===== src/rtl/fifo_drain_router_pkg.sv =====
// Shared constants and FSM encoding for the packet-FIFO drain router.
// The word layout constants match the upstream packet FIFO.
package fifo_drain_router_pkg;

  localparam int WORD_SIZE = 10;
  localparam int DEST_W    = 2;
  localparam int NUM_DEST  = 2 ** DEST_W;
  localparam int CNT_W     = 8;

  typedef enum logic [2:0] {
    ST_IDLE  = 3'd0,
    ST_READ  = 3'd1,
    ST_CAPT  = 3'd2,
    ST_ROUTE = 3'd3,
    ST_PUSH  = 3'd4
  } state_e;

endpackage


===== src/rtl/fifo_drain_router_if.sv =====
// Bundle of the FIFO read port, downstream channel and status signals of
// the drain router. master = router side, slave = surrounding logic.
interface fifo_drain_router_if
  import fifo_drain_router_pkg::*;
();

  logic                      enable;
  logic                      fifo_empty;
  logic [WORD_SIZE-1:0]      fifo_data_out;
  logic                      fifo_rd;
  logic [NUM_DEST-1:0]       dest_almost_full;
  logic [NUM_DEST-1:0]       out_push;
  logic [WORD_SIZE-1:0]      out_data;
  logic                      busy;
  logic [NUM_DEST*CNT_W-1:0] deliv_cnt;

  modport master (
    input  enable, fifo_empty, fifo_data_out, dest_almost_full,
    output fifo_rd, out_push, out_data, busy, deliv_cnt
  );

  modport slave (
    output enable, fifo_empty, fifo_data_out, dest_almost_full,
    input  fifo_rd, out_push, out_data, busy, deliv_cnt
  );

endinterface


===== src/rtl/fifo_drain_router_dest_counter_bank.sv =====
// Per-destination delivery counters. Each counter advances by one on its
// bit of the one-hot increment vector and wraps silently.
module dest_counter_bank
  import fifo_drain_router_pkg::*;
(
  input  logic                      clk,
  input  logic                      reset,
  input  logic [NUM_DEST-1:0]       inc,
  output logic [NUM_DEST*CNT_W-1:0] cnt
);

  for (genvar d = 0; d < NUM_DEST; d++) begin : g_cnt
    logic [CNT_W-1:0] cnt_r;

    // Count deliveries to channel d; overflow wraps to zero.
    always_ff @(posedge clk or posedge reset) begin
      if (reset) begin
        cnt_r <= {CNT_W{1'b0}};
      end else if (inc[d]) begin
        cnt_r <= cnt_r + {{(CNT_W-1){1'b0}}, 1'b1};
      end
    end

    assign cnt[d*CNT_W +: CNT_W] = cnt_r;
  end

endmodule


===== src/rtl/fifo_drain_router.sv =====
// Read-side consumer of the packet FIFO: pops one word at a time, holds it
// until the target channel has room, then pushes it there and counts it.
// All handshake outputs come straight from flops.
module fifo_drain_router
  import fifo_drain_router_pkg::*;
(
  input  logic                clk,
  input  logic                reset,
  fifo_drain_router_if.master bus
);

  state_e                    state_r;
  state_e                    state_s;
  logic                      fifo_rd_r;
  logic [NUM_DEST-1:0]       push_r;
  logic [NUM_DEST-1:0]       push_s;
  logic                      busy_r;
  logic [WORD_SIZE-1:0]      hold_r;
  logic [DEST_W-1:0]         dest_s;
  logic [NUM_DEST*CNT_W-1:0] cnt_s;

  assign dest_s = hold_r[WORD_SIZE-1 -: DEST_W];

  // Next-state decode; the FIFO empty flag only matters when a new word may start.
  always_comb begin
    state_s = state_r;
    case (state_r)
      ST_IDLE: begin
        if (bus.enable && !bus.fifo_empty) state_s = ST_READ;
        else                               state_s = ST_IDLE;
      end
      ST_READ:  state_s = ST_CAPT;
      ST_CAPT:  state_s = ST_ROUTE;
      ST_ROUTE: begin
        if (!bus.dest_almost_full[dest_s]) state_s = ST_PUSH;
        else                               state_s = ST_ROUTE;
      end
      ST_PUSH: begin
        if (bus.enable && !bus.fifo_empty) state_s = ST_READ;
        else                               state_s = ST_IDLE;
      end
      default:  state_s = ST_IDLE;
    endcase
  end

  // One-hot push strobe for the coming cycle, aimed at the held word's channel.
  always_comb begin
    push_s = {NUM_DEST{1'b0}};
    if (state_s == ST_PUSH) begin
      for (int i = 0; i < NUM_DEST; i++) begin
        push_s[i] = (dest_s == DEST_W'(i));
      end
    end else begin
      push_s = {NUM_DEST{1'b0}};
    end
  end

  // State register plus Moore outputs registered from the next state.
  always_ff @(posedge clk or posedge reset) begin
    if (reset) begin
      state_r   <= ST_IDLE;
      fifo_rd_r <= 1'b0;
      push_r    <= {NUM_DEST{1'b0}};
      busy_r    <= 1'b0;
    end else begin
      state_r   <= state_s;
      fifo_rd_r <= (state_s == ST_READ);
      push_r    <= push_s;
      busy_r    <= (state_s != ST_IDLE);
    end
  end

  // Capture the popped word one cycle after the read; it doubles as out_data.
  always_ff @(posedge clk or posedge reset) begin
    if (reset) begin
      hold_r <= {WORD_SIZE{1'b0}};
    end else if (state_r == ST_CAPT) begin
      hold_r <= bus.fifo_data_out;
    end
  end

  dest_counter_bank u_counters (
    .clk   (clk),
    .reset (reset),
    .inc   (push_r),
    .cnt   (cnt_s)
  );

  assign bus.fifo_rd   = fifo_rd_r;
  assign bus.out_push  = push_r;
  assign bus.out_data  = hold_r;
  assign bus.busy      = busy_r;
  assign bus.deliv_cnt = cnt_s;

endmodule


===== src/flat_wrapper.sv =====
// flat-port wrapper written by rule: the top's interface ports become plain ports
module fifo_drain_router_flat import fifo_drain_router_pkg::*;
  (clk, reset, bus_enable, bus_fifo_empty, bus_fifo_data_out, bus_dest_almost_full, bus_fifo_rd, bus_out_push, bus_out_data, bus_busy, bus_deliv_cnt);
  fifo_drain_router_if bus_i ();
  input  logic clk;
  input  logic reset;
  input wire logic [$bits(bus_i.enable)-1:0] bus_enable;
  input wire logic [$bits(bus_i.fifo_empty)-1:0] bus_fifo_empty;
  input wire logic [$bits(bus_i.fifo_data_out)-1:0] bus_fifo_data_out;
  input wire logic [$bits(bus_i.dest_almost_full)-1:0] bus_dest_almost_full;
  output wire logic [$bits(bus_i.fifo_rd)-1:0] bus_fifo_rd;
  output wire logic [$bits(bus_i.out_push)-1:0] bus_out_push;
  output wire logic [$bits(bus_i.out_data)-1:0] bus_out_data;
  output wire logic [$bits(bus_i.busy)-1:0] bus_busy;
  output wire logic [$bits(bus_i.deliv_cnt)-1:0] bus_deliv_cnt;
  assign bus_i.enable = bus_enable;
  assign bus_i.fifo_empty = bus_fifo_empty;
  assign bus_i.fifo_data_out = bus_fifo_data_out;
  assign bus_i.dest_almost_full = bus_dest_almost_full;
  assign bus_fifo_rd = bus_i.fifo_rd;
  assign bus_out_push = bus_i.out_push;
  assign bus_out_data = bus_i.out_data;
  assign bus_busy = bus_i.busy;
  assign bus_deliv_cnt = bus_i.deliv_cnt;
  fifo_drain_router u_core (.clk(clk), .reset(reset), .bus(bus_i));
endmodule

===== config.mk =====
export PLATFORM = ihp-sg13g2
export DESIGN_NAME = fifo_drain_router_flat
export DESIGN_NICKNAME = d
export VERILOG_FILES = /design/src/rtl/fifo_drain_router_pkg.sv /design/src/rtl/fifo_drain_router_if.sv /design/src/rtl/fifo_drain_router_dest_counter_bank.sv /design/src/rtl/fifo_drain_router.sv /design/src/flat_wrapper.sv
export SDC_FILE = /design/constraint.sdc
export NUM_CORES = 1
export LEC_CHECK = 0
export ABC_CLOCK_PERIOD_IN_PS = 1900
export BUFFER_PORTS_ARGS = -buffer_cell sg13g2_buf_2
export CAP_MARGIN = 5
export CORE_MARGIN = 18
export CORE_UTILIZATION = 25
export DETAILED_ROUTE_END_ITERATION = 8
export PLACE_DENSITY = 0.46
export SYNTH_ARGS = -nofsm -noshare
export SYNTH_HDL_FRONTEND = slang
export SYNTH_SLANG_ARGS = --single-unit

===== constraint.sdc =====
create_clock -name clk -period 1.9 [get_ports clk]
set_clock_uncertainty 0.05 [all_clocks]
set_input_delay 0.285 -clock clk [delete_from_list [all_inputs] [get_ports clk]]
set_output_delay 0.285 -clock clk [all_outputs]
set_load 0.02 [all_outputs]

==> results.toml, run 1 <==
[finish]
area_delta_synth_final_pct = 22.19
nNetsFinal = 257
drive_gt1_share_pct = 31.40
fin_cells = 242
n_antenna_cell = 0
finish.utilization_pct = 31.77
stdcell_area_mm2 = 0.004485

[global_routing]
grt_pass1_wl_um = 10200
antenna_found_initial = 0
grt_start_max_net_pins = 9
grt_pass1_vias = 1522
grt-ovfl-total = 0
grt_usage_pct = 3.787

[setup_path]
cp.arrival_ns = 1.19
r2r_slack_ns = 0.77
end_kind = "flop"
crit_fanout = 8
required_ns = 1.96
crit_slowest_cell = "buf_1"
start_kind = "flop"
crit_chain = "nand2b_1, nor2_1, buf_1, mux2_1"
r2r_cells = 4
worstReg2RegStart = "u_core.state_r[1]"
critPathMaxStageDelay_ns = 0.24
path_class = "reg2reg"
r2r-end = "u_core.bus.out_data[5]"

[floorplanning]
die_h_um = 157.2
die_w_um = 157.2
io_pins = 66
core_mm2 = 0.01412
start_util_pct = 26.00
dieArea_mm2 = 0.02470
rows = 31
tap_cells = 0

[hold_path]
hp-class = "in2reg"
min-delay-start = "bus_fifo_empty"
min_to = "u_core.bus.fifo_rd"
worstHoldPathCells = 2

[timing]
rsz0062_at_grt = "false"
setup_violations = 0
fmax_mhz = 885.8
hold_violations = 0
worst_pin_slew_ns = 0.2123
holdWs_ns = 0.1404
period_share_pct = 59.42
drv_fanout = 0
setup_slack_ns = 0.7710
slew_viol_final = 0
setup_tns_ns = 0
slew_headroom_pct = 91.53
fin_crit_ns = 1.129

[cts]
clock_sinks = 51
ctsResizeCount = 0
cts-htree-levels = 3
postCtsSetupRepairBufs = 0
cts_buffer_depth = 2
cts.hold.buffers_added = 0
path_clk_slew_ns = 0.05
clock_latency_ns = 0.23
cts_tree = "done"
root_buffer = "buf_4"
numCtsBuffers = 9

[synth]
ys_seq_elements = 51
netlist_instances = 153
synth_fp_nets = 171
syn_avg_cell_area_um2 = 23.99
ys_seq_area_share_pct = 68.07
synth_cell_type_count = 20
ys_warn_count = 1
synthesis.area_mm2 = 0.003671

[placed_design]
post_dp_cell_area_mm2 = 0.004327
place_ws_ns = 0.7539
portBuffers = 65
dp.cells = 228
gp_congestion = 0.5332
dpl.hpwl_um = 5128

[route]
wl_per_cell_um = 26.42
firstDrtPassIters = 2
via_per_inst = 5.339
drc = 0
wirelength_um = 6393
ant_nets = 0
num_vias = 1292
dr.first_iter.drc_count = 31

[power_and_ir_drop]
switching_power_mw = 0.6561
swShare_pct = 22.56
p_total_mw = 2.908
p_leak_nw = 621.7
p_seq_share_pct = 65.8
clkPwrFrac_pct = 14.2
combinationalPowerShare_pct = 20.0
p_int_mw = 2.252
p_per_area_mw_per_mm2 = 648.4
vdd_ir_drop_max_mv = 5.958

[flow_run]
cap_violations = 0

[outcome]
outcome = "completed"
layout by cell type, fill, tap and decap left out, drive strengths merged:
master	count
and2	3
and3	2
and4	3
buf	85
dfrbpq	51
inv	11
mux2	9
nand2	15
nand2b	4
nand3	8
nand3b	1
nand4	4
nor2	5
nor2b	2
nor3	3
nor4	1
o21ai	3
xnor2	21
xor2	11
state kept, by name, summed over array words and instances (netlist names):
| name | cells |
|---|---|
| u_core.bus.out_data | 10 |
| u_core.bus.fifo_rd | 1 |
| u_core.bus.busy | 1 |
| u_core.bus.out_push | 4 |
| u_core.state_r | 3 |
| u_core.u_counters.g_cnt.cnt_r | 32 |
metal layers:
| layer | up-vias | wire (µm) | part of all wire, % | global-route usage (%) |
|---|---|---|---|---|
| Metal1 | 724 | - | - | - |
| Metal2 | 568 | 3010 | 47 | 8.271 |
| Metal3 | 0 | 3382 | 53 | 6.976 |
| Metal4 | 0 | 0 | 0 | 0 |
| Metal5 | - | 0 | 0 | 0 |
cell usage after synthesis, drive strengths merged:
library cell | n | area, µm²
and2 | 3 | 27.22
and3 | 2 | 25.40
and4 | 3 | 43.55
buf | 1 | 14.52
dfrbpq | 51 | 2498
inv | 6 | 32.66
mux2 | 9 | 163.3
nand2 | 15 | 108.9
nand2b | 4 | 36.29
nand3 | 8 | 72.58
nand3b | 1 | 12.70
nand4 | 4 | 43.55
nor2 | 5 | 36.29
nor2b | 2 | 18.14
nor3 | 3 | 34.47
nor4 | 1 | 10.89
o21ai | 3 | 27.22
xnor2 | 21 | 304.8
xor2 | 11 | 159.7
worst max-delay path by stage:
stage	from	to	depth (start not counted)
detailed placement	u_core.state_r[1]	u_core.bus.out_data[5]	4
finish	u_core.state_r[1]	u_core.bus.out_data[5]	4
global placement	u_core.state_r[2]	u_core.bus.out_data[0]	4
global route	u_core.state_r[1]	u_core.bus.out_data[5]	4
CTS	u_core.state_r[1]	u_core.bus.out_data[5]	4
floorplan	reset	u_core.bus.busy	1
power groups by stage:
| stage | Clock (mW) | Combinational (mW) | Sequential [mW] |
|---|---|---|---|
| after global placement | 0 | 0.594 | 1.94 |
| after global routing | 0.484 | 0.639 | 1.95 |
| after floorplan | 0 | 0.256 | 2.03 |
| after detailed placement | 0 | 0.604 | 1.93 |
| after CTS | 0.437 | 0.596 | 1.92 |
| final | 0.413 | 0.581 | 1.91 |
worst max-delay path, delay by kind of cell (launching register included):
family,cells,cell delay (ns)
buffers and inverters,1,0.24
and+or+nand+nor,2,0.30
muxes,1,0.21
DFF,1,0.21
layout make-up:
cell class / instances / area [µm²]
clock inverters: 5 / 27.22
multi-input cells: 95 / 1125
flip-flops and latches: 51 / 2498
inverters: 6 / 32.66
clock buffers: 9 / 130.6
repair buffers: 76 / 671.3
fillers: 927 / 9633
kinds of logic after synthesis:
group,Yosys count,synth area share (%)
compound gates,3,0.7415
xor+xnor,32,12.65
buf+inv,7,1.285
flops,51,68.07
mux,9,4.449
simple gates,51,12.80
Note: power is estimated with default switching activity, not from simulation.
==> inputs of run 2 (changes only) <==
--- a/config.mk
+++ b/config.mk
@@ -5,7 +5,8 @@
 export SDC_FILE = /design/constraint.sdc
 export NUM_CORES = 1
 export LEC_CHECK = 0
-export ABC_CLOCK_PERIOD_IN_PS = 1900
+export ABC_AREA = 1
+export ABC_CLOCK_PERIOD_IN_PS = 1100
 export BUFFER_PORTS_ARGS = -buffer_cell sg13g2_buf_2
 export CAP_MARGIN = 5
 export CORE_MARGIN = 18
==> constraint.sdc (replaced) <==
create_clock -name clk -period 1.1 [get_ports clk]
set_clock_uncertainty 0.05 [all_clocks]
set_input_delay 0.165 -clock clk [delete_from_list [all_inputs] [get_ports clk]]
set_output_delay 0.165 -clock clk [all_outputs]
set_load 0.02 [all_outputs]
==> run 2 against run 1 <==
Critical path depth grew 3. Combinational power grew 110%. Cell count grew 15%. Sequential share of layout area shrank 1.9 points. Design area grew 3.6%. First-iteration DRC count shrank 3.2%. Utilization grew 0.90 points. Register-to-register slack lost 0.67 ns. Non-clock buffer count grew 10. Critical endpoint is now u_core.bus.out_push[1]. Highest routed layer unchanged.
==> results.toml, run 2 <==
[route]
wirelength_um = 6590
dr.first_iter.drc_count = 30
firstDrtPassIters = 3
ant_nets = 0
via_per_inst = 5.118
drc = 0
wl_per_cell_um = 23.62
num_vias = 1428

[power_and_ir_drop]
p_seq_share_pct = 63.9
p_total_mw = 5.356
switching_power_mw = 1.276
p_per_area_mw_per_mm2 = 1152
p_int_mw = 4.080
combinationalPowerShare_pct = 22.8
clkPwrFrac_pct = 13.3
vdd_ir_drop_max_mv = 8.359
p_leak_nw = 616.7
swShare_pct = 23.82

[global_routing]
grt_pass1_vias = 1577
grt_pass1_wl_um = 10200
grt_usage_pct = 3.811
antenna_found_initial = 0
grt_start_max_net_pins = 9
grt-ovfl-total = 0

[timing]
hold_violations = 0
slew_viol_final = 0
period_share_pct = 91.12
setup_slack_ns = 0.09767
holdWs_ns = 0.03404
fmax_mhz = 997.7
setup_violations = 0
worst_pin_slew_ns = 0.2350
setup_tns_ns = 0
fin_crit_ns = 1.002
slew_headroom_pct = 90.63
drv_fanout = 0

[setup_path]
path_class = "reg2reg"
end_kind = "flop"
required_ns = 1.15
cp.arrival_ns = 1.05
start_kind = "flop"
crit_fanout = 5

[synth]
synthesis.area_mm2 = 0.003707
synth.most_common_cell = "dfrbpq_1"
synth_commonest_cells = "dfrbpq_1 (51), nor2_1 (27), nand2_1 (18)"
synth_ff_type = "dfrbpq_1"
synth_cell_type_count = 19
synth_fp_nets = 198
netlist_instances = 180
synth_area_leaders = "dfrbpq_1 (67%), nor2_1 (5.3%), mux2_1 (3.9%), nand2_1 (3.5%), xor2_1 (3.1%)"
synth_top_area_share_pct = 67.40
ys_seq_area_share_pct = 67.40
ys_seq_elements = 51
syn_avg_cell_area_um2 = 20.59
synth_area_leader_cell = "dfrbpq_1"
ys_warn_count = 1

[finish]
area_delta_synth_final_pct = 25.40
drive_gt1_share_pct = 30.11
stdcell_area_mm2 = 0.004648
multi_input_area_mm2 = 0.001101
final_cell_mix = "buf_2 (67), dfrbpq_1 (50), nor2_1 (27)"
largest-register = "u_core.u_counters.g_cnt.cnt_r"
ff_latch_area_mm2 = 0.002500
fin_cells = 279
largest_register_ffs = 32
n_antenna_cell = 0
final_common_cell = "buf_2"
n_fill_cell = 954
finish.utilization_pct = 32.67
nNetsFinal = 294

[floorplanning]
dieArea_mm2 = 0.02489
die_h_um = 157.8
tap_cells = 0
die_w_um = 157.8
start_util_pct = 26.05
io_pins = 66
rows = 31
core_mm2 = 0.01423

[outcome]
outcome = "completed"

[flow_run]
cap_violations = 0

[placed_design]
dpl.hpwl_um = 5329
gp_congestion = 0.5223
place_ws_ns = 0.09574
post_dp_cell_area_mm2 = 0.004451
portBuffers = 65
dp.cells = 262

[cts]
root_buffer = "buf_4"
path_clk_slew_ns = 0.05
clock_sinks = 51
cts-htree-levels = 3
numCtsBuffers = 9
cts_buffer_depth = 2
clock_latency_ns = 0.23
cts_tree = "done"

[hold_path]
hp-class = "in2reg"
## run 2: changes by cell type in the layout (fill, tap and decap cells not counted), moves of 3 or more
cell / previous run / this run
inv_1: 11 / 21
nor2_1: 5 / 27
xnor2_1: 21 / 7
nor2b_1: 2 / 7
buf_1: 10 / 15
and4_1: 3 / 0
nand2b_1: 4 / 1
xor2_1: 11 / 8
a21oi_1: 0 / 11
nand2_1: 15 / 18
## run 2: power groups by stage
stage	clock (mW)	combinational [mW]	sequential, mW
after floorplan	0	0.516	3.65
after global placement	0	1.24	3.46
after detailed placement	0	1.23	3.47
after CTS	0.750	1.23	3.44
after global routing	0.814	1.36	3.48
final	0.711	1.22	3.42
## run 2: cells by family (layout without fill, tap and decap cells)
logic type / count (synthesis) / in the layout / share of synthesized area, %
and+or+nand+nor: 75 / 75 / 16.74
DFF: 51 / 51 / 67.40
buffers and inverters: 18 / 117 / 2.888
xor gates and xnor gates: 15 / 15 / 5.874
AOI/OAI and AO/OA: 13 / 13 / 3.182
muxes: 8 / 8 / 3.916
## run 2: area by class of cell
type	instances	area share, %
repair buffers	86	17.10
multi-input cells	111	23.69
flip-flops and latches	51	53.79
clock inverters	5	0.5855
inverters	17	2.030
clock buffers	9	2.810
## run 2: timing repair
action                     in CTS  in global routing
gates resized for setup         0                  1
hold endpoints to repair        1                  0
hold buffers                    1                  0
setup buffers                   0                  2
setup endpoints to repair       0                  4
## run 2: final timing paths
check / start / endpoint / slack, ns / cells after the start
max: u_core.bus.out_data[9] / u_core.bus.out_push[1] / 0.1 / 7
max in group asynchronous: reset / u_core.u_counters.g_cnt[2].cnt_r[5] / 0.55 / 4
min in group asynchronous: reset / u_core.u_counters.g_cnt[0].cnt_r[6] / 0.16 / 2
min: bus_enable / u_core.bus.fifo_rd / 0.03 / 3
min reg2reg: u_core.u_counters.g_cnt[3].cnt_r[7] / u_core.u_counters.g_cnt[3].cnt_r[7] / 0.23 / 1
max reg2reg: u_core.bus.out_data[9] / u_core.bus.out_push[1] / 0.1 / 7
## run 2: routing by layer
layer | routed length (µm) | global-route usage [%]
Metal3 | 3357 | 7.192
Metal4 | 0 | 0
Metal2 | 3232 | 8.113
Metal5 | 0 | 0
## run 2: critical path: stages (launching register included)
cell	delay [ns]
dfrbpq_1	0.23
inv_1	0.09
nand3_1	0.05
nand2_1	0.05
nor2b_1	0.09
nand3_1	0.13
buf_4	0.11
nor3_1	0.08
==> inputs of run 3 (changes only) <==
--- a/config.mk
+++ b/config.mk
@@ -13,6 +13,7 @@
 export CORE_UTILIZATION = 25
 export DETAILED_ROUTE_END_ITERATION = 8
 export PLACE_DENSITY = 0.46
+export RECOVER_POWER = 100
 export SYNTH_ARGS = -nofsm -noshare
 export SYNTH_HDL_FRONTEND = slang
 export SYNTH_SLANG_ARGS = --single-unit
==> run 3 against run 2 <==
Sequential power hardly changed. Sequential share of layout area is 1.5 points higher. First-iteration DRC count is 6.7% higher. Fmax hardly changed. Clock-buffer cell count stayed put. Die area stayed put. Design area is 2.8% lower.
==> results.toml, run 3 (synthesized netlist as in run 2, its figures left out) <==
[finish]
largest-register = "u_core.u_counters.g_cnt.cnt_r"
nNetsFinal = 294
largest_register_ffs = 32
final_common_cell = "buf_1"
final_cell_mix = "buf_1 (67), dfrbpq_1 (50), nor2_1 (27)"
drive_gt1_share_pct = 10.75
n_antenna_cell = 0
area_delta_synth_final_pct = 21.93
fin_cells = 279
n_fill_cell = 980

[route]
wirelength_um = 6535
via_per_inst = 5.093
num_vias = 1421
ant_nets = 0
drc = 0
wl_per_cell_um = 23.42
firstDrtPassIters = 4
dr.first_iter.drc_count = 32

[placed_design]
dp.cells = 262
dpl.hpwl_um = 5329
gp_congestion = 0.5223
portBuffers = 65

[global_routing]
grt_pass1_vias = 1577
grt_start_max_net_pins = 9
grt_pass1_wl_um = 10200
grt_usage_pct = 3.811
antenna_found_initial = 0
grt-ovfl-total = 0

[setup_path]
path_class = "reg2reg"
cp.arrival_ns = 1.05
cp_common_cell = "nand3_1"
crit_slowest_cell = "dfrbpq_1"
required_ns = 1.15
critPathMaxStageDelay_ns = 0.23
crit_buf_inv = 2
crit_chain = "inv_1, nand3_1, nand2_1, nor2b_1, nand3_1, buf_4, nor3_1"
start_kind = "flop"
path_delay_family = "simple AND/OR/NAND/NOR gates"
crit_fanout = 5
end_kind = "flop"

[power_and_ir_drop]
p_leak_nw = 617.0
p_total_mw = 5.256
vdd_ir_drop_max_mv = 8.601
p_per_area_mw_per_mm2 = 1163

[cts]
clock_sinks = 51
cts_buffer_depth = 2
cts-htree-levels = 3
root_buffer = "buf_4"
path_clk_slew_ns = 0.05
cts_tree = "done"
clock_latency_ns = 0.23
numCtsBuffers = 9

[timing]
slew_viol_final = 0
holdWs_ns = 0.03365
setup_violations = 0
drv_fanout = 0
fin_crit_ns = 1.002
period_share_pct = 91.12
worst_pin_slew_ns = 0.2339
hold_violations = 0
fmax_mhz = 997.7
slew_headroom_pct = 90.67

[flow_run]
cap_violations = 0

[floorplanning]
dieArea_mm2 = 0.02489
rows = 31
die_h_um = 157.8
io_pins = 66
die_w_um = 157.8
core_mm2 = 0.01423
tap_cells = 0
start_util_pct = 26.05

[outcome]
outcome = "completed"

[hold_path]
hp-class = "in2reg"
run 3: tightest hold or removal path: cells and delay by family:
family | cells | cell delay (ns)
buf+inv | 2 | 0.09
simple gates | 1 | 0.04
run 3: metrics by stage:
step                util [%]  TNS [ns]  worst slack, ns  cell area, µm²
finish                 31.76         0          0.09765            4520
global route           31.76   -0.1440         -0.06069            4520
CTS                    32.50         0          0.07524            4625
detailed placement     31.28         0          0.09574            4451
floorplan                  -         0           0.1323            3709
global placement       31.28         0          0.07356            4451
run 3: cell type report:
type | instances | area (µm²) | share of cell area, %
sequential | 51 | 2500 | 55.32
timing repair buffer | 86 | 671.3 | 14.85
clock inverter | 5 | 27.22 | 0.6022
inverter | 17 | 92.53 | 2.047
clock buffer | 9 | 130.6 | 2.890
multi-input combinational | 111 | 1098 | 24.29
run 3: repair_timing:
action	in CTS	in global routing
setup buffers	0	2
hold buffers	1	0
gates resized for setup	0	1
endpoints found under the setup margin	0	4
endpoints found under the hold margin	1	0
run 3: final timing paths:
kind,from,to,slack [ns],cells past startpoint
min in group asynchronous,reset,u_core.u_counters.g_cnt[0].cnt_r[6],0.23,2
worst max-delay path,u_core.bus.out_data[9],u_core.bus.out_push[1],0.1,7
worst max register to register,u_core.bus.out_data[9],u_core.bus.out_push[1],0.1,7
worst min-delay path,bus_enable,u_core.bus.fifo_rd,0.03,3
worst min register to register,u_core.u_counters.g_cnt[3].cnt_r[7],u_core.u_counters.g_cnt[3].cnt_r[7],0.23,1
max in group asynchronous,reset,u_core.u_counters.g_cnt[2].cnt_r[5],0.25,4
run 3: where the power goes:
group	internal [mW]	switching, mW
clock	0.315	0.394
combinational	0.488	0.640
sequential	3.19	0.232
run 3: per-layer routing:
layer / vias up / GRT usage [%] / wire length [µm]
Metal1: 820 / - / -
Metal4: 0 / 0 / 0
Metal3: 0 / 7.192 / 3338
Metal2: 601 / 8.113 / 3197
Metal5: - / 0 / 0
